Note: the PDK is modified. The flow below ran on ASAP7 with modified .lib files, in which the cells' delays, pin capacitances and power were randomly rescaled. The results are therefore not those of the original ASAP7. The other PDK files (.lef, .gds, wire RC) are unchanged.

===== src/rtl/counter_pkg.sv =====
// rtl/counter_pkg.sv - shared constants and helpers for the multi-digit counter
package counter_pkg;

    localparam int unsigned DIGIT_W = 4;

    localparam logic [DIGIT_W-1:0] DEC_MAX = 4'd9;
    localparam logic [DIGIT_W-1:0] HEX_MAX = 4'd15;

    localparam logic TYPE_DEC = 1'b0;
    localparam logic TYPE_HEX = 1'b1;
    localparam logic DIR_UP   = 1'b0;
    localparam logic DIR_DOWN = 1'b1;

    // Largest legal digit value for the selected counting base
    function automatic logic [DIGIT_W-1:0] digit_max(input logic type_sel);
        return (type_sel == TYPE_HEX) ? HEX_MAX : DEC_MAX;
    endfunction

endpackage


===== src/rtl/counter_digit.sv =====
// rtl/counter_digit.sv - one 4-bit BCD/hex up/down digit cell
module counter_digit
    import counter_pkg::*;
(
    input  logic               clk,
    input  logic               reset,
    input  logic               step,
    input  logic               type_sel,
    input  logic               updown,
    input  logic               load,
    input  logic [DIGIT_W-1:0] load_digit,
    output logic [DIGIT_W-1:0] digit,
    output logic               term,
    output logic               carry
);

    logic [DIGIT_W-1:0] dmax;

    assign dmax = digit_max(type_sel);

    // Terminal flag for eout: an out-of-range decimal digit is never terminal.
    // Carry flag for the chain: a step from here rolls this digit over
    // (to 0 going up, including out-of-range digits; from 0 going down).
    always_comb begin
        term  = 1'b0;
        carry = 1'b0;
        if (updown == DIR_DOWN) begin
            term  = (digit == '0);
            carry = (digit == '0);
        end else begin
            term  = (digit == dmax);
            carry = (digit >= dmax);
        end
    end

    // Digit register: load has priority over step; out-of-range digits are
    // forced back into range on their next step.
    always_ff @(posedge clk or posedge reset) begin
        if (reset) begin
            digit <= '0;
        end else if (load) begin
            digit <= load_digit;
        end else if (step) begin
            if (updown == DIR_DOWN) begin
                if (digit == '0 || digit > dmax)
                    digit <= dmax;
                else
                    digit <= digit - 4'd1;
            end else begin
                if (digit >= dmax)
                    digit <= '0;
                else
                    digit <= digit + 4'd1;
            end
        end
    end

endmodule


===== src/rtl/multi_digit_counter.sv =====
// rtl/multi_digit_counter.sv - cascaded BCD/hex up/down counter with load, eout and wrap
module multi_digit_counter
    import counter_pkg::*;
#(
    parameter int unsigned NUM_DIGITS = 4
) (
    input  logic                          clk,
    input  logic                          reset,
    input  logic                          enable,
    input  logic                          type_sel,
    input  logic                          updown,
    input  logic                          load,
    input  logic [DIGIT_W*NUM_DIGITS-1:0] load_value,
    output logic [DIGIT_W*NUM_DIGITS-1:0] count,
    output logic                          eout,
    output logic                          wrap,
    output logic                          zero
);

    logic [NUM_DIGITS-1:0] step;
    logic [NUM_DIGITS-1:0] term;
    logic [NUM_DIGITS-1:0] carry;

    genvar k;
    generate
        for (k = 0; k < NUM_DIGITS; k++) begin : g_digit
            counter_digit u_digit (
                .clk        (clk),
                .reset      (reset),
                .step       (step[k]),
                .type_sel   (type_sel),
                .updown     (updown),
                .load       (load),
                .load_digit (load_value[DIGIT_W*k +: DIGIT_W]),
                .digit      (count[DIGIT_W*k +: DIGIT_W]),
                .term       (term[k]),
                .carry      (carry[k])
            );
        end
    endgenerate

    // Step chain: digit k steps when counting is enabled and every lower digit rolls over
    always_comb begin
        logic acc;
        acc = enable & ~load;
        for (int i = 0; i < NUM_DIGITS; i++) begin
            step[i] = acc;
            acc     = acc & carry[i];
        end
    end

    // Terminal count and zero detect, both combinational for cascading and display
    assign eout = enable & ~load & (&term);
    assign zero = (count == '0);

    // Wrap pulse: eout delayed by one edge
    always_ff @(posedge clk or posedge reset) begin
        if (reset)
            wrap <= 1'b0;
        else
            wrap <= eout;
    end

endmodule


===== config.mk =====
export PLATFORM = asap7
export DESIGN_NAME = multi_digit_counter
export DESIGN_NICKNAME = d
export VERILOG_FILES = /design/src/rtl/counter_pkg.sv /design/src/rtl/counter_digit.sv /design/src/rtl/multi_digit_counter.sv
export SDC_FILE = /design/constraint.sdc
export NUM_CORES = 1
export LEC_CHECK = 0
export ABC_AREA = 1
export BUFFER_PORTS_ARGS = -buffer_cell BUFx2_ASAP7_75t_R
export CELL_PAD_IN_SITES_DETAIL_PLACEMENT = 0
export CELL_PAD_IN_SITES_GLOBAL_PLACEMENT = 1
export CORE_MARGIN = 1
export CORE_UTILIZATION = 41
export CORNER = WC
export DETAILED_ROUTE_END_ITERATION = 12
export GPL_ROUTABILITY_DRIVEN = 0
export HOLD_SLACK_MARGIN = 15.0
export PLACE_DENSITY_LB_ADDON = 0.15
export SKIP_LAST_GASP = 1
export SLEW_MARGIN = 20
export SYNTH_ARGS = -nofsm -noshare
export SYNTH_HDL_FRONTEND = slang
export SYNTH_HIERARCHICAL = 1
export SYNTH_MINIMUM_KEEP_SIZE = 0
export SYNTH_SLANG_ARGS = --single-unit
export WC_NLDM_LIB_FILES = /design/modified/asap7sc7p5t_AO_RVT_SS_nldm_211120.lib /design/modified/asap7sc7p5t_INVBUF_RVT_SS_nldm_220122.lib /design/modified/asap7sc7p5t_OA_RVT_SS_nldm_211120.lib /design/modified/asap7sc7p5t_SIMPLE_RVT_SS_nldm_211120.lib /design/modified/asap7sc7p5t_SEQ_RVT_SS_nldm_220123.lib

===== constraint.sdc =====
# times in ps, capacitances in fF
create_clock -name clk -period 300 [get_ports clk]
set_input_delay 30 -clock clk [delete_from_list [all_inputs] [get_ports clk]]
set_output_delay 30 -clock clk [all_outputs]
set_load 5 [all_outputs]

===== asap7_excerpts/config.mk =====
# Some lines of asap7/config.mk
# The design's config.mk overrides what is set with ?=.
export DONT_USE_CELLS          = *x1p*_ASAP7* *xp*_ASAP7*
export DONT_USE_CELLS          += SDF* ICG*
export IO_PLACER_H             ?= M4
export IO_PLACER_V             ?= M5
export PLACE_DENSITY ?= 0.60
export MIN_ROUTING_LAYER       ?= M2
export MIN_CLK_ROUTING_LAYER   ?= M4
export MAX_ROUTING_LAYER       ?= M7

===== asap7_excerpts/tech.lef =====
# Some lines of asap7/lef/asap7_tech_1x_201209.lef
LAYER M2
  TYPE ROUTING ;
  DIRECTION HORIZONTAL ;
  WIDTH 0.018 ;
  PITCH 0.045 0.036 ;
END M2
LAYER M3
  TYPE ROUTING ;
  DIRECTION VERTICAL ;
  PITCH 0.036 ;
  WIDTH 0.018 ;
END M3
LAYER M4
  TYPE ROUTING ;
  DIRECTION HORIZONTAL ;
  PITCH 0.048 ;
  WIDTH 0.024 ;
END M4
LAYER M5
  TYPE ROUTING ;
  DIRECTION VERTICAL ;
  PITCH 0.048 ;
  WIDTH 0.024 ;
END M5
LAYER M6
  TYPE ROUTING ;
  DIRECTION HORIZONTAL ;
  PITCH 0.064 ;
  WIDTH 0.032 ;
END M6
LAYER M7
  TYPE ROUTING ;
  DIRECTION VERTICAL ;
  PITCH 0.064 ;
  WIDTH 0.032 ;
  TYPE ROUTING ;
  DIRECTION VERTICAL ;
END M7
# Some lines of asap7/lef/asap7sc7p5t_28_R_1x_220121a.lef
SITE asap7sc7p5t
  CLASS CORE ;
  SIZE 0.054 BY 0.270 ;
END asap7sc7p5t

===== asap7_excerpts/setRC.tcl =====
# Some lines of asap7/setRC.tcl
# Resistance in kohm and capacitance in fF, per um of wire. Final timing uses extracted values instead.
set_layer_rc -layer M2 -resistance 4.62311E-02 -capacitance 1.84542E-01
set_layer_rc -layer M3 -resistance 3.63251E-02 -capacitance 1.53955E-01
set_layer_rc -layer M4 -resistance 2.03083E-02 -capacitance 1.89434E-01
set_layer_rc -layer M5 -resistance 1.93005E-02 -capacitance 1.71593E-01
set_layer_rc -layer M6 -resistance 1.18619E-02 -capacitance 1.76146E-01
set_layer_rc -layer M7 -resistance 1.25311E-02 -capacitance 1.47030E-01
set_wire_rc -signal -resistance 3.23151E-02 -capacitance 1.73323E-01
set_wire_rc -clock -resistance 5.13971E-02 -capacitance 1.44549E-01

===== asap7_excerpts/modified/cells.lib =====
/* modified .lib: these are not the original PDK's values */
/* An excerpt, not the whole library; the values are the modified ones that the flow read. It holds,
   for a selection of cell families, the type with the most instances after synthesis of run 1. It
   also covers part of the worst setup path after layout of run 1. Some of that path's arcs have
   their delay table, with only the index points near the path's slews and loads. Of an arc's
   conditions, only those that set its delay on the path are kept. The other tables are samples, cut
   to their first index points. All files have the units and conditions of the first. Other cells,
   attributes and tables are omitted. */
/* /design/modified/asap7sc7p5t_AO_RVT_SS_nldm_211120.lib (modified) */
library (asap7sc7p5t_AO_RVT_SS_nldm_211120) {
  delay_model : table_lookup;
  capacitive_load_unit (1,ff);
  leakage_power_unit : "1pW";
  time_unit : "1ps";
  voltage_unit : "1V";
  input_threshold_pct_fall : 50;
  input_threshold_pct_rise : 50;
  nom_voltage : 0.63;
  output_threshold_pct_fall : 50;
  output_threshold_pct_rise : 50;
  slew_lower_threshold_pct_fall : 10;
  slew_lower_threshold_pct_rise : 10;
  slew_upper_threshold_pct_fall : 90;
  slew_upper_threshold_pct_rise : 90;
  lu_table_template (delay_template_7x7_x1) {
    variable_1 : input_net_transition;
    variable_2 : total_output_net_capacitance;
  }
  cell (AO21x1_ASAP7_75t_R) {
    area : 0.08748;
    leakage_power () {
      value : 1021.16;
    }
    pin (Y) {
      direction : output;
      function : "(A1 * A2) + (B)";
      max_capacitance : 46.08;
      timing () {
        related_pin : "B";
        timing_sense : positive_unate;
        timing_type : combinational;
        when : "(!A1 * A2)";
        cell_fall (delay_template_7x7_x1) {
          index_1 ("5, 10, 20");
          index_2 ("0.72, 1.44");
          values ( \
            "29.4163, 33.7727", \
            "30.6031, 34.9474", \
            "32.8067, 37.1618" \
          );
        }
      }
    }
    pin (A1) {
      direction : input;
      capacitance : 0.4682;
      rise_capacitance : 0.4682;
      fall_capacitance : 0.461425;
    }
    pin (A2) {
      direction : input;
      capacitance : 0.480709;
      rise_capacitance : 0.480493;
      fall_capacitance : 0.480709;
    }
    pin (B) {
      direction : input;
      capacitance : 0.481518;
      rise_capacitance : 0.47806;
      fall_capacitance : 0.481518;
    }
  }
}
/* /design/modified/asap7sc7p5t_INVBUF_RVT_SS_nldm_220122.lib (modified) */
library (asap7sc7p5t_INVBUF_RVT_SS_nldm_211120) {
  lu_table_template (delay_template_7x7_x1) {
    variable_1 : input_net_transition;
    variable_2 : total_output_net_capacitance;
  }
  cell (BUFx6f_ASAP7_75t_R) {
    area : 0.1458;
    leakage_power () {
      value : 6166.9;
    }
    pin (Y) {
      direction : output;
      function : "A";
      max_capacitance : 184.32;
      timing () {
        related_pin : "A";
        timing_sense : positive_unate;
        timing_type : combinational;
        cell_fall (delay_template_7x7_x1) {
          index_1 ("10, 20, 40");
          index_2 ("2.88, 5.76");
          values ( \
            "20.2601, 22.9145", \
            "23.0466, 25.754", \
            "28.551, 31.277" \
          );
        }
      }
    }
    pin (A) {
      direction : input;
      capacitance : 1.25355;
      rise_capacitance : 1.25355;
      fall_capacitance : 1.25218;
    }
  }
  cell (INVx1_ASAP7_75t_R) {
    area : 0.04374;
    leakage_power () {
      value : 898.091;
    }
    pin (Y) {
      direction : output;
      function : "!A";
      max_capacitance : 46.08;
      timing () {
        related_pin : "A";
        timing_sense : negative_unate;
        timing_type : combinational;
        cell_rise (delay_template_7x7_x1) {
          index_1 ("5, 10");
          index_2 ("0.72, 1.44");
          values ( \
            "8.94243, 13.161", \
            "10.535, 14.7826" \
          );
        }
      }
    }
    pin (A) {
      direction : input;
      capacitance : 0.584554;
      rise_capacitance : 0.584554;
      fall_capacitance : 0.583893;
    }
  }
}
/* /design/modified/asap7sc7p5t_OA_RVT_SS_nldm_211120.lib (modified) */
library (asap7sc7p5t_OA_RVT_SS_nldm_211120) {
  lu_table_template (delay_template_7x7_x1) {
    variable_1 : input_net_transition;
    variable_2 : total_output_net_capacitance;
  }
  power_lut_template (power_template_7x7_x1) {
    variable_1 : input_transition_time;
    variable_2 : total_output_net_capacitance;
  }
  cell (OAI21x1_ASAP7_75t_R) {
    area : 0.11664;
    leakage_power () {
      value : 2443.79;
    }
    pin (Y) {
      direction : output;
      function : "(!A1 * !A2) + (!B)";
      max_capacitance : 46.08;
      timing () {
        related_pin : "A1";
        timing_sense : negative_unate;
        timing_type : combinational;
        cell_rise (delay_template_7x7_x1) {
          index_1 ("5, 10");
          index_2 ("0.72, 1.44, 2.88");
          values ( \
            "13.2986, 17.4137, 25.5174", \
            "14.5402, 18.6357, 26.7977" \
          );
        }
      }
      internal_power () {
        related_pin : "B";
        when : "(!A1 * A2)";
        rise_power (power_template_7x7_x1) {
          index_1 ("5, 10, 20");
          index_2 ("0.72, 1.44, 2.88");
          values ( \
            "0.20825, 0.210856, 0.213142", \
            "0.204549, 0.207149, 0.210835", \
            "0.199557, 0.203059, 0.205516" \
          );
        }
      }
    }
    pin (A1) {
      direction : input;
      capacitance : 0.77118;
      rise_capacitance : 0.77118;
      fall_capacitance : 0.76386;
    }
    pin (A2) {
      direction : input;
      capacitance : 0.655775;
      rise_capacitance : 0.655775;
      fall_capacitance : 0.654374;
    }
    pin (B) {
      direction : input;
      capacitance : 0.87567;
      rise_capacitance : 0.87498;
      fall_capacitance : 0.87567;
    }
  }
}
/* /design/modified/asap7sc7p5t_SIMPLE_RVT_SS_nldm_211120.lib (modified) */
library (asap7sc7p5t_SIMPLE_RVT_SS_nldm_211120) {
  lu_table_template (delay_template_7x7_x1) {
    variable_1 : input_net_transition;
    variable_2 : total_output_net_capacitance;
  }
  power_lut_template (power_template_7x7_x1) {
    variable_1 : input_transition_time;
    variable_2 : total_output_net_capacitance;
  }
  cell (AND2x2_ASAP7_75t_R) {
    area : 0.08748;
    leakage_power () {
      value : 2168.12;
    }
    pin (Y) {
      direction : output;
      function : "(A * B)";
      max_capacitance : 92.16;
    }
    pin (A) {
      direction : input;
      capacitance : 0.451971;
      rise_capacitance : 0.451971;
      fall_capacitance : 0.441526;
    }
    pin (B) {
      direction : input;
      capacitance : 0.495292;
      rise_capacitance : 0.494787;
      fall_capacitance : 0.495292;
    }
  }
  cell (AND2x4_ASAP7_75t_R) {
    area : 0.1458;
    pin (Y) {
      direction : output;
      function : "(A * B)";
      max_capacitance : 184.32;
      timing () {
        related_pin : "B";
        timing_sense : positive_unate;
        timing_type : combinational;
        cell_fall (delay_template_7x7_x1) {
          index_1 ("10, 20, 40");
          index_2 ("2.88, 5.76");
          values ( \
            "25.6497, 29.7766", \
            "28.8533, 32.9668", \
            "35.1508, 39.1551" \
          );
        }
      }
    }
    pin (A) {
      direction : input;
      capacitance : 0.962341;
      rise_capacitance : 0.962341;
      fall_capacitance : 0.942599;
    }
    pin (B) {
      direction : input;
      capacitance : 0.924022;
      rise_capacitance : 0.923477;
      fall_capacitance : 0.924022;
    }
  }
  cell (MAJx2_ASAP7_75t_R) {
    area : 0.13122;
    leakage_power () {
      value : 1937.27;
    }
    pin (Y) {
      direction : output;
      function : "(A * B) + (A * C) + (B * C)";
      max_capacitance : 92.16;
      timing () {
        related_pin : "A";
        timing_sense : positive_unate;
        timing_type : combinational;
        cell_rise (delay_template_7x7_x1) {
          index_1 ("5, 10, 20");
          index_2 ("1.44, 2.88");
          values ( \
            "19.3431, 22.9357", \
            "20.2736, 23.8562", \
            "22.2238, 25.7985" \
          );
        }
      }
    }
    pin (A) {
      direction : input;
      capacitance : 0.494733;
      rise_capacitance : 0.494479;
      fall_capacitance : 0.494733;
    }
    pin (B) {
      direction : input;
      capacitance : 0.931145;
      rise_capacitance : 0.923669;
      fall_capacitance : 0.931145;
    }
    pin (C) {
      direction : input;
      capacitance : 0.785533;
      rise_capacitance : 0.785533;
      fall_capacitance : 0.784013;
    }
  }
  cell (NAND2x1_ASAP7_75t_R) {
    area : 0.08748;
    leakage_power () {
      value : 1264.68;
    }
    pin (Y) {
      direction : output;
      function : "(!A) + (!B)";
      max_capacitance : 46.08;
      internal_power () {
        related_pin : "B";
        rise_power (power_template_7x7_x1) {
          index_1 ("5, 10, 20");
          index_2 ("0.72, 1.44");
          values ( \
            "0.190446, 0.196403", \
            "0.182624, 0.190083", \
            "0.176551, 0.180574" \
          );
        }
      }
    }
    pin (A) {
      direction : input;
      capacitance : 0.887903;
      rise_capacitance : 0.887903;
      fall_capacitance : 0.856723;
    }
    pin (B) {
      direction : input;
      capacitance : 0.887466;
      rise_capacitance : 0.887378;
      fall_capacitance : 0.887466;
    }
  }
  cell (NAND3x1_ASAP7_75t_R) {
    area : 0.16038;
    pin (Y) {
      direction : output;
      function : "(!A) + (!B) + (!C)";
      max_capacitance : 46.08;
      timing () {
        related_pin : "B";
        timing_sense : negative_unate;
        timing_type : combinational;
        cell_rise (delay_template_7x7_x1) {
          index_1 ("10, 20, 40");
          index_2 ("1.44, 2.88");
          values ( \
            "18.6797, 25.9885", \
            "21.3185, 28.7102", \
            "26.9798, 34.2463" \
          );
        }
      }
    }
    pin (A) {
      direction : input;
      capacitance : 1.15709;
      rise_capacitance : 1.15603;
      fall_capacitance : 1.15709;
    }
    pin (B) {
      direction : input;
      capacitance : 1.12427;
      rise_capacitance : 1.12427;
      fall_capacitance : 1.08217;
    }
    pin (C) {
      direction : input;
      capacitance : 1.07451;
      rise_capacitance : 1.07451;
      fall_capacitance : 1.02417;
    }
  }
  cell (NAND3x2_ASAP7_75t_R) {
    area : 0.2916;
    pin (Y) {
      direction : output;
      function : "(!A) + (!B) + (!C)";
      max_capacitance : 92.16;
      timing () {
        related_pin : "B";
        timing_sense : negative_unate;
        timing_type : combinational;
        cell_rise (delay_template_7x7_x1) {
          index_1 ("10, 20");
          index_2 ("1.44, 2.88");
          values ( \
            "15.2753, 19.0504", \
            "17.8113, 21.6384" \
          );
        }
      }
    }
    pin (A) {
      direction : input;
      capacitance : 2.36855;
      rise_capacitance : 2.36562;
      fall_capacitance : 2.36855;
    }
    pin (B) {
      direction : input;
      capacitance : 2.3129;
      rise_capacitance : 2.3129;
      fall_capacitance : 2.22942;
    }
    pin (C) {
      direction : input;
      capacitance : 2.11802;
      rise_capacitance : 2.11802;
      fall_capacitance : 2.01939;
    }
  }
  cell (NOR2x1_ASAP7_75t_R) {
    area : 0.08748;
    leakage_power () {
      value : 1785.34;
    }
    pin (Y) {
      direction : output;
      function : "(!A * !B)";
      max_capacitance : 46.08;
    }
    pin (A) {
      direction : input;
      capacitance : 0.789772;
      rise_capacitance : 0.766997;
      fall_capacitance : 0.789772;
    }
    pin (B) {
      direction : input;
      capacitance : 0.802749;
      rise_capacitance : 0.802749;
      fall_capacitance : 0.801302;
    }
  }
  cell (NOR2x2_ASAP7_75t_R) {
    area : 0.1458;
    pin (Y) {
      direction : output;
      function : "(!A * !B)";
      max_capacitance : 92.16;
      timing () {
        related_pin : "B";
        timing_sense : negative_unate;
        timing_type : combinational;
        cell_fall (delay_template_7x7_x1) {
          index_1 ("10, 20, 40");
          index_2 ("1.44, 2.88");
          values ( \
            "11.4111, 14.9536", \
            "14.8304, 18.4531", \
            "19.7258, 24.691" \
          );
        }
      }
    }
    pin (A) {
      direction : input;
      capacitance : 1.52051;
      rise_capacitance : 1.47717;
      fall_capacitance : 1.52051;
    }
    pin (B) {
      direction : input;
      capacitance : 1.61886;
      rise_capacitance : 1.61886;
      fall_capacitance : 1.61675;
    }
  }
  cell (OR3x1_ASAP7_75t_R) {
    area : 0.08748;
    leakage_power () {
      value : 1033.5;
    }
    pin (Y) {
      direction : output;
      function : "(A) + (B) + (C)";
      max_capacitance : 46.08;
      timing () {
        related_pin : "A";
        timing_sense : positive_unate;
        timing_type : combinational;
        cell_rise (delay_template_7x7_x1) {
          index_1 ("5, 10");
          index_2 ("0.72, 1.44, 2.88");
          values ( \
            "13.2831, 16.6481, 23.0963", \
            "14.4872, 17.8689, 24.3474" \
          );
        }
      }
    }
    pin (A) {
      direction : input;
      capacitance : 0.527212;
      rise_capacitance : 0.527212;
      fall_capacitance : 0.526501;
    }
    pin (B) {
      direction : input;
      capacitance : 0.490467;
      rise_capacitance : 0.484137;
      fall_capacitance : 0.490467;
    }
    pin (C) {
      direction : input;
      capacitance : 0.490967;
      rise_capacitance : 0.48239;
      fall_capacitance : 0.490967;
    }
  }
  cell (TIEHIx1_ASAP7_75t_R) {
    area : 0.04374;
    leakage_power () {
      value : 1.44451;
    }
    pin (H) {
      direction : output;
      function : "1";
    }
  }
  cell (XOR2x2_ASAP7_75t_R) {
    area : 0.16038;
    leakage_power () {
      value : 2238.24;
    }
    pin (Y) {
      direction : output;
      function : "(A * !B) + (!A * B)";
      max_capacitance : 92.16;
      timing () {
        related_pin : "A";
        timing_sense : positive_unate;
        timing_type : combinational;
        when : "!B";
        cell_rise (delay_template_7x7_x1) {
          index_1 ("5, 10");
          index_2 ("1.44, 2.88, 5.76");
          values ( \
            "18.1421, 21.4954, 27.2731", \
            "18.9421, 22.2882, 28.0618" \
          );
        }
      }
    }
    pin (A) {
      direction : input;
      capacitance : 0.677804;
      rise_capacitance : 0.626806;
      fall_capacitance : 0.677804;
    }
    pin (B) {
      direction : input;
      capacitance : 0.720925;
      rise_capacitance : 0.720925;
      fall_capacitance : 0.714522;
    }
  }
}
/* /design/modified/asap7sc7p5t_SEQ_RVT_SS_nldm_220123.lib (modified) */
library (asap7sc7p5t_SEQ_RVT_SS_nldm_220123) {
  lu_table_template (delay_template_7x7) {
    variable_1 : input_net_transition;
    variable_2 : total_output_net_capacitance;
  }
  power_lut_template (passive_power_template_7x1) {
    variable_1 : input_transition_time;
  }
  cell (DFFASRHQNx1_ASAP7_75t_R) {
    area : 0.37908;
    leakage_power () {
      value : 4645.09;
    }
    pin (QN) {
      direction : output;
      function : "IQN";
      max_capacitance : 46.08;
      timing () {
        related_pin : "CLK";
        timing_sense : non_unate;
        timing_type : rising_edge;
        cell_fall (delay_template_7x7) {
          index_1 ("20, 40, 80, 160");
          index_2 ("2.88, 5.76");
          values ( \
            "62.3768, 74.0875", \
            "66.3178, 78.0205", \
            "72.618, 84.3326", \
            "81.5442, 93.2605" \
          );
        }
      }
    }
    pin (CLK) {
      direction : input;
      capacitance : 0.442662;
      rise_capacitance : 0.442662;
      fall_capacitance : 0.442064;
      internal_power () {
        when : "(!D * !RESETN * !SETN * !QN)";
        rise_power (passive_power_template_7x1) {
          index_1 ("5, 10");
          values ( \
            "0.26958, 0.267584" \
          );
        }
      }
    }
    pin (D) {
      direction : input;
      capacitance : 0.538367;
      rise_capacitance : 0.538367;
      fall_capacitance : 0.532127;
    }
    pin (RESETN) {
      direction : input;
      capacitance : 0.718106;
      rise_capacitance : 0.718106;
      fall_capacitance : 0.715087;
    }
    pin (SETN) {
      direction : input;
      capacitance : 1.04694;
      rise_capacitance : 1.04694;
      fall_capacitance : 1.04642;
    }
    ff (IQN,IQNN) {
      clear : "!SETN";
      clocked_on : "CLK";
      next_state : "!D";
      preset : "!RESETN";
    }
  }
}

# results with the modified .lib
After elaboration in Yosys (flattened, before gate mapping)
Cells that the tools add are included.
Storage, ports and cells
  flip-flop bits (word level): 17
  output and inout port bits: 19
  word-level logic and storage cells: 73
Operators by class
  $add $sub $neg: 8
  magnitude comparators: 8
  eq/ne operators: 4
  muxes and demuxes: 28
  bitwise gates (word level): 6
  reductions and logical operators: 14
Operators by type and width (number)
  2-to-1 mux 4 bit: 20
  adder 4 x 1 -> 4 bit, second input constant: 4
  equality test 4 bit: 4
  greater-or-equal comparator 4 bit: 4
  > comparator 4 bit: 4
  logical NOT 16 bit: 1
  logical NOT 4 bit: 4
  subtractor 4 x 1 -> 4 bit, second input constant: 4
  nonzero test 2 bit: 4
  2-to-1 mux 1 bit: 7
  AND 1 bit: 5
  logical OR 1 bit: 4
  AND reduction 4 bit: 1
  2-to-1 mux 3 bit: 1
  NOT 1 bit: 1

Longest topological paths before layout
Gate-level depths: netlist of run 1.
  word-level depth: 8
  mapped depth: 11

Modules after synthesis
The synthesis of run 1 kept the hierarchy.
By module, submodules not included
  counter_digit: times used 4, cells an instance 66, area each 7.698 µm², seq. area each 1.516 µm²
  multi_digit_counter: times used 1, cells an instance 30, area each 3.149 µm², seq. area each 0.379 µm²

Worst setup path after synthesis of run 1
No wires, ideal clock.
  path kind: register -> register
  from: reg g_digit[1].u_digit.digit[3]
  to: reg g_digit[3].u_digit.digit[2]
  library setup time: 20.3 ps
  arrival: 334.0 ps
  data required time: 279.7 ps
  slack: -54.3 ps
  cell stages (with the launch flop): 10
  buffers on the path: 0
  clock period less this slack: 354.3 ps
  path through: DFFASRHQNx1 > INVx2 > NOR2x1 > AND2x2 > AO21x1 > INVx1 > NOR3x2 > NOR2x1 > AOI22x1 > OAI21x1
On the way
  cells in the longest elaborated chain, start to end: 5
Ends and longest elaborated chain
  start: declaration: line counter_digit.sv:12  | output logic [DIGIT_W-1:0] digit,
  start signal: assignment: line counter_digit.sv:42  | digit <= load_digit;
  start signal: assignment: line counter_digit.sv:46  | digit <= dmax;
  start signal: assignment: line counter_digit.sv:48  | digit <= digit - 4'd1;
  greater-or-equal comparator 4 bit or logical NOT 4 bit (tied branches): line counter_digit.sv:32, counter_digit.sv:29
  2-to-1 mux 1 bit (*): line counter_digit.sv:27  | if (updown == DIR_DOWN) begin
  net carry[1]: line multi_digit_counter.sv:22  | logic [NUM_DIGITS-1:0] carry;
  AND 1 bit (*) (2 in series): line multi_digit_counter.sv:48  | acc = acc & carry[i];
  net step[3]: line multi_digit_counter.sv:20  | logic [NUM_DIGITS-1:0] step;
  nonzero test 2 bit (no line) (*)
  end signal: assignment: line counter_digit.sv:42
  end signal: assignment: line counter_digit.sv:46
  end signal: assignment: line counter_digit.sv:48
  end: declaration: line counter_digit.sv:12
The timed path passes the listed nets; every way through them passes the cells marked *.
A chain may end at the register's enable or synchronous reset.

Final worst setup path of run 1
  from: reg g_digit[0].u_digit.digit[2]
  to: out eout
On the way
  cells in the longest elaborated chain, start to end: 4
Ends and longest elaborated chain
  start: declaration: line counter_digit.sv:12
  start signal: assignment: line counter_digit.sv:42
  start signal: assignment: line counter_digit.sv:46
  start signal: assignment: line counter_digit.sv:48
  equality test 4 bit or logical NOT 4 bit (tied branches): line counter_digit.sv:31, counter_digit.sv:28
  2-to-1 mux 1 bit (*): line counter_digit.sv:27
  net term[0]: line multi_digit_counter.sv:21  | logic [NUM_DIGITS-1:0] term;
  AND reduction 4 bit (*): line multi_digit_counter.sv:53  | assign eout = enable & ~load & (&term);
  AND 1 bit (*): line multi_digit_counter.sv:53
  end: declaration: line multi_digit_counter.sv:15  | output logic eout,
Marks and branches as above.

Cells and area after synthesis of run 1, for the excerpt's cell types
Cells by type
  NAND2x1: number 37, total area 3.237 µm²
  NOR2x1: number 37, total area 3.237 µm²
  INVx1: number 32, total area 1.400 µm²
  OAI21x1: number 28, total area 3.266 µm²
  AO21x1: number 28, total area 2.449 µm²
  DFFASRHQNx1: number 17, total area 6.444 µm²
  XOR2x2: number 12, total area 1.925 µm²
  BUFx6f: number 8, total area 1.166 µm²
  AND2x2: number 8, total area 0.700 µm²
  NAND3x1: number 5, total area 0.802 µm²
  TIEHIx1: number 5, total area 0.219 µm²
  MAJx2: number 4, total area 0.525 µm²
  OR3x1: number 4, total area 0.350 µm²
  NOR2x2: number 3, total area 0.437 µm²
  other types (9): number 66, total area 7.786 µm²
  total: number 294, total area 33.942 µm²

Worst setup path after layout of run 1, arc by arc
Loads are pin plus wire capacitance. Wire resistance can move a delay away from a plain table lookup.
Launch
  path kind: register -> output
  launch clock arrival: 54.8 ps
Arcs
  DFFASRHQNx1: arc CLK -> QN, edge in and out rise -> fall, wire delay to the input 0.0 ps, slew at the input 43.6 ps, load capacitance 2.95 fF, arc delay 67.0 ps, output arrival 121.7 ps
  BUFx6f: arc A -> Y, edge in and out fall -> fall, wire delay to the input 0.6 ps, slew at the input 35.1 ps, load capacitance 3.03 fF, arc delay 27.2 ps, output arrival 149.5 ps
  NAND3x2: arc B -> Y, edge in and out fall -> rise, wire delay to the input 0.4 ps, slew at the input 10.5 ps, load capacitance 2.35 fF, arc delay 17.7 ps, output arrival 167.7 ps
  NOR2x2: arc B -> Y, edge in and out rise -> fall, wire delay to the input 0.2 ps, slew at the input 27.3 ps, load capacitance 1.67 fF, arc delay 17.2 ps, output arrival 185.1 ps
  AND2x4: arc B -> Y, edge in and out fall -> fall, wire delay to the input 0.1 ps, slew at the input 16.3 ps, load capacitance 1.13 fF, arc delay 25.2 ps, output arrival 210.5 ps
  AO21x1: arc B -> Y, edge in and out fall -> fall, wire delay to the input 0.0 ps, slew at the input 10.6 ps, load capacitance 1.33 fF, arc delay 34.4 ps, output arrival 244.9 ps
  NAND3x1: arc B -> Y, edge in and out fall -> rise, wire delay to the input 0.1 ps, slew at the input 20.0 ps, load capacitance 1.66 fF, arc delay 22.4 ps, output arrival 267.4 ps
  NOR2x2: arc B -> Y, edge in and out rise -> fall, wire delay to the input 0.1 ps, slew at the input 32.3 ps, load capacitance 2.26 fF, arc delay 20.2 ps, output arrival 287.7 ps
  BUFx6f: arc A -> Y, edge in and out fall -> fall, wire delay to the input 0.4 ps, slew at the input 20.4 ps, load capacitance 5.13 fF, arc delay 25.0 ps, output arrival 313.1 ps
End of the path
  arrival: 313.6 ps
  data required time: 270.0 ps
  slack: -43.6 ps

# results with the modified .lib
==> results.json, run 1 <==
{
  "power_frac_seq": 0.243,
  "swShare": 0.410,
  "status": "complete, but fails checks",
  "die_area_um2": 123,
  "final-setup-viol-count": 15,
  "ir_drop_uv": 1820,
  "dp_hpwl_um": 603,
  "p_leak_uw": 0.536,
  "clk_pin_slew_worst_paths_ps": 44,
  "rrSetupSlack_ps": -27,
  "power_density_mw_per_mm2": 6000,
  "h-tree-depth": 1,
  "placedCellCount": 461,
  "clock.fmax_mhz": 2910,
  "remaining_drc_errors": 0,
  "cts_made_buffers": 3,
  "instances_no_fill": 504,
  "finalPower_uw": 284,
  "drive_above_1_share": 0.475,
  "fp.dieW_um": 11.1,
  "dr.pass1.iters": 3,
  "insertedDiodeCount": 0,
  "cp_slowest_cell": "DFFASRHQNx1",
  "wl_m3_um": 384,
  "wl_um": 749,
  "rsz0062_at_grt": "yes",
  "finClkSkew_ps": 4.62,
  "final_nets": 461,
  "track_usage": 0.0772,
  "period_needed_ps": 344,
  "clock_latency_ps": 55,
  "grt_overflow_total": 0,
  "avgViaCountPerCell": 5.79,
  "port_buffers": 40,
  "violations": "setup timing",
  "maxCapViolCount": 0,
  "wl_m4_um": 44,
  "grt_pass1_wl_um": 1240,
  "synth_area_per_cell_um2": 0.116,
  "min-delay-path-class": "in -> reg",
  "setup_ws_ps": -43.6,
  "maxUsedRoutingLayer": "M5",
  "crit_chain": "BUFx6f, NAND3x2, NOR2x2, AND2x4, AO21x1, NAND3x1, NOR2x2, BUFx6f",
  "cts_tree": "built",
  "syn_inst": 293,
  "slew_headroom": 0.664,
  "fin_crit_sh": 1.15,
  "nFillCells": 501,
  "cp.buffers_inverters": 2,
  "p_int_uw": 167,
  "ys_warn_count": 36,
  "area_delta_synth_final_pct": 40.1,
  "p_sw_uw": 117,
  "wl_per_cell_um": 1.49,
  "root_buffer": "BUFx2",
  "cp-start-kind": "flip-flop",
  "grt_pass1_vias": 2808,
  "cp.required_ps": 270,
  "coreArea_um2": 80.4,
  "hold_violations": 0,
  "cts_sinks": 17,
  "worstPathArrival_ps": 314,
  "pwr-share-comb": 0.621,
  "cts.path.max_buffers": 2,
  "num_rows": 33,
  "drt_iter0_drc": 21,
  "clkPwrFrac": 0.136,
  "drv_slew": 0,
  "tightest_slew_ps": 108,
  "worst-path-max-fanout": 3,
  "postRouteAntennaNets": 0,
  "start_util": 0.421,
  "grt_max_degree": 25,
  "die_h_um": 11.1,
  "whs_ps": 17.1,
  "path_delay_family": "simple AND/OR/NAND/NOR gates",
  "netlist_area_um2": 33.9,
  "boundaryPins": 41,
  "m2_length_um": 296,
  "vias": 2918,
  "max_stage_delay_ps": 67,
  "cp-end-kind": "primary output",
  "worstSetupPathType": "reg -> out"
}
[power by group through the flow]
stage                     Sequential, µW  Combinational, µW  Clock, µW
after global placement              72.2                154          0
after detailed placement            72.2                155          0
after CTS                           69.2                169       38.9
after floorplan                     69.8                117          0
after global routing                69.6                186       40.7
final                               69.2                177       38.6
[what timing repair did]
item | CTS | global route
hold buffers | 14 | 0
setup buffers | 14 | 11
gates resized for setup | 14 | 11
endpoints found under the hold margin | 29 | 0
endpoints found under the setup margin | 14 | 14
pin swaps | 16 | 27
[sequential cells by signal (all words and copies together) (netlist names)]
register               count
wrap                       1
g_digit.u_digit/digit     16
[path summary, 6_finish.rpt]
kind | cells after the start | endpoint | start
min reg2reg | 3 | g_digit[0].u_digit/digit[0]$_DFFE_PP0P_ | g_digit[0].u_digit/digit[0]$_DFFE_PP0P_
min | 4 | g_digit[1].u_digit/digit[3]$_DFFE_PP0P_ | load_value[7]
max reg2reg | 10 | g_digit[3].u_digit/digit[3]$_DFFE_PP0P_ | g_digit[0].u_digit/digit[1]$_DFFE_PP0P_
max in group asynchronous | 4 | wrap$_DFF_PP0_ | reset
max | 8 | eout | g_digit[0].u_digit/digit[2]$_DFFE_PP0P_
min in group asynchronous | 3 | g_digit[2].u_digit/digit[3]$_DFFE_PP0P_ | reset
[area by class of cell]
type,instances,area (µm²),area share
repair buffers,137,11.0,0.232
clock buffers,4,0.423,0.00892
inverters,50,2.55,0.0538
tie cells,17,0.744,0.0157
well taps,66,1.92,0.0406
flip-flops and latches,17,6.44,0.136
multi-input cells,213,24.3,0.513
[metal layers]
metal	vias to the layer above	GRT usage
M1	1214	-
M2	1564	0.173
M3	113	0.165
M4	27	0.0122
M5	0	0.0218
M6	0	0
M7	-	0
[tightest hold or removal path, delay by kind of cell]
family,cells,cell delay (ps)
AOI/OAI and AO/OA,2,34
buffers and inverters,2,26
[metrics by stage]
stage / worst slack (ps) / setup TNS (ps) / instance area, µm² / utilization
floorplan: -17.5 / -128 / 34.9 / -
global placement: -13.5 / -91.4 / 43.1 / 0.536
detailed placement: -15.3 / -135 / 43.1 / 0.536
CTS: -48.7 / -337 / 46.0 / 0.573
global route: -56.2 / -513 / 47.4 / 0.590
finish: -43.6 / -314 / 47.4 / 0.590
[layout by cell type (no fill, tap or decap), types with 10 or more instances in the layout]
cell / count
BUFx2: 115
NAND2x1: 37
INVx1: 31
NOR2x1: 30
OAI21x1: 28
AO21x1: 27
DFFASRHQNx1: 17
TIEHIx1: 17
INVx2: 14
BUFx3: 13
XOR2x2: 12
NOR3x1: 12
AOI22x1: 12
BUFx6f: 11
NOR2x2: 10
(Power assumes the default switching activity.)
==> run 2, diff against run 1 <==
CORE_UTILIZATION = 45   (was 41)
clock period = 370 ps   (was 300 ps; I/O delays follow)
# results with the modified .lib
==> results.json, run 2 (same netlist as run 1, synthesis figures left out) <==
{
  "status": "finished, final reports clean",
  "worstSetupPathType": "reg -> out",
  "grt_max_degree": 25,
  "worstPathArrival_ps": 320,
  "drive_above_1_share": 0.392,
  "post_dp_cell_area_um2": 39.6,
  "top_regs": "g_digit.u_digit/digit (16), wrap (1)",
  "ir_drop_uv": 1210,
  "worst-path-max-fanout": 4,
  "dp_hpwl_um": 560,
  "cts_tree": "built",
  "cp.buffers_inverters": 2,
  "crit_chain": "BUFx2, AO21x1, NOR3x1, AO21x1, NAND3x1, NOR2x2, BUFx6f",
  "boundaryPins": 41,
  "r2r_end": "g_digit[2].u_digit/digit[3]$_DFFE_PP0P_",
  "h-tree-depth": 1,
  "cp-end-kind": "primary output",
  "finalSetupTns_ps": 0,
  "period_needed_ps": 357,
  "whs_ps": 23.9,
  "max_stage_delay_ps": 71,
  "cp_common_cell": "AO21x1",
  "area_delta_synth_final_pct": 25.7,
  "dr.pass1.iters": 3,
  "cts_made_buffers": 3,
  "fin_area_um2": 42.5,
  "vias": 2676,
  "avgViaCountPerCell": 5.88,
  "drt_iter0_drc": 19,
  "power_density_mw_per_mm2": 4890,
  "clk_pin_slew_worst_paths_ps": 46,
  "whs_endpoint": "g_digit[1].u_digit/digit[3]$_DFFE_PP0P_",
  "final_common_cell": "BUFx2",
  "whs_path_depth": 4,
  "wl_per_cell_um": 1.56,
  "final_nets": 416,
  "utilization": 0.588,
  "min-delay-path-class": "in -> reg",
  "maxCapViolCount": 0,
  "instances_no_fill": 455,
  "worstReg2RegStart": "g_digit[0].u_digit/digit[2]$_DFFE_PP0P_",
  "clock.fmax_mhz": 2800,
  "fin_crit_sh": 0.964,
  "reg2reg_depth": 10,
  "largest_register_ffs": 16,
  "rsz0062_at_grt": "no",
  "tightest_slew_ps": 117,
  "final-setup-viol-count": 0,
  "most-common-layout-cells": "87 x BUFx2, 37 x NAND2x1, 36 x NOR2x1, 32 x INVx1, 28 x OAI21x1",
  "finClkSkew_ps": 5.13,
  "die_area_um2": 114,
  "slew_headroom": 0.633,
  "grt_pass1_wl_um": 1160,
  "port_buffers": 40,
  "wl_um": 709,
  "insertedDiodeCount": 0,
  "cp.required_ps": 333,
  "start_util": 0.468,
  "p_leak_uw": 0.447,
  "remaining_drc_errors": 0,
  "clock_latency_ps": 56,
  "postRouteAntennaNets": 0,
  "path_delay_family": "flip-flops",
  "track_usage": 0.0788,
  "cts.path.max_buffers": 2,
  "root_buffer": "BUFx2",
  "hold_violations": 0,
  "cp_slowest_cell": "DFFASRHQNx1",
  "hp-start": "load_value[7]",
  "placedCellCount": 421,
  "coreArea_um2": 72.3,
  "cts_sinks": 17,
  "drv_slew": 0,
  "top_register": "g_digit.u_digit/digit",
  "grt_overflow_total": 0,
  "die_h_um": 10.7,
  "cp-start-kind": "flip-flop",
  "num_rows": 31,
  "fp.dieW_um": 10.7,
  "grt_pass1_vias": 2620,
  "rrSetupSlack_ps": 15
}
run 2: final cells by class:
type	instances	area [µm²]
clock buffers	4	0.423
fillers	456	29.8
inverters	50	2.49
multi-input cells	213	23.6
flip-flops and latches	17	6.44
well taps	62	1.81
tie cells	17	0.744
repair buffers	92	7.00
run 2: report_power, final:
part,total (µW),switching (µW),internal [µW],leakage (µW)
Clock,31.8,16.2,15.6,0.00771
Sequential,56.7,7.02,49.6,0.0461
Combinational,120,65.1,54.1,0.393
Total,208,88.4,119,0.447
run 2: routing by layer:
layer	vias to the layer above	routed length, µm	track usage
M7	-	0	0
M6	0	0	0
M5	0	18	0.0199
M4	20	42	0.0119
M3	94	357	0.165
M2	1436	291	0.184
M1	1126	-	-
run 2: timing repair:
| action | in CTS | in global routing |
|---|---|---|
| setup buffers | 11 | 5 |
| hold buffers | 13 | 1 |
| endpoints found under the setup margin | 1 | 5 |
| hold endpoints to repair | 29 | 1 |
| cloned | 0 | 0 |
| resized for setup | 2 | 8 |
| pin swaps | 0 | 1 |
run 2: worst min-delay path, delay by kind of cell:
family	cells	cell delay (ps)
AO/OA/AOI/OAI	2	34
buffers and inverters	2	26
run 2: worst max path at each step:
stage	slack, ps	cells after the start	start	endpoint
3_5_place_dp	18	10	type_sel	g_digit[3].u_digit/digit[3]$_DFFE_PP0P_
3_3_place_gp	24	10	type_sel	g_digit[3].u_digit/digit[3]$_DFFE_PP0P_
2_1_floorplan	16	9	g_digit[1].u_digit/digit[3]$_DFFE_PP0P_	g_digit[3].u_digit/digit[2]$_DFFE_PP0P_
6_report	13	7	g_digit[3].u_digit/digit[2]$_DFFE_PP0P_	eout
5_1_grt	0.2	7	g_digit[3].u_digit/digit[2]$_DFFE_PP0P_	eout
4_1_cts	1	8	g_digit[2].u_digit/digit[1]$_DFFE_PP0P_	eout
run 2: through the flow:
step,power (µW),setup slack [ps]
after detailed placement,170,17.9
after global routing,216,0.227
after CTS,206,1.20
after floorplan,150,15.7
after global placement,169,23.8
final,208,13.3
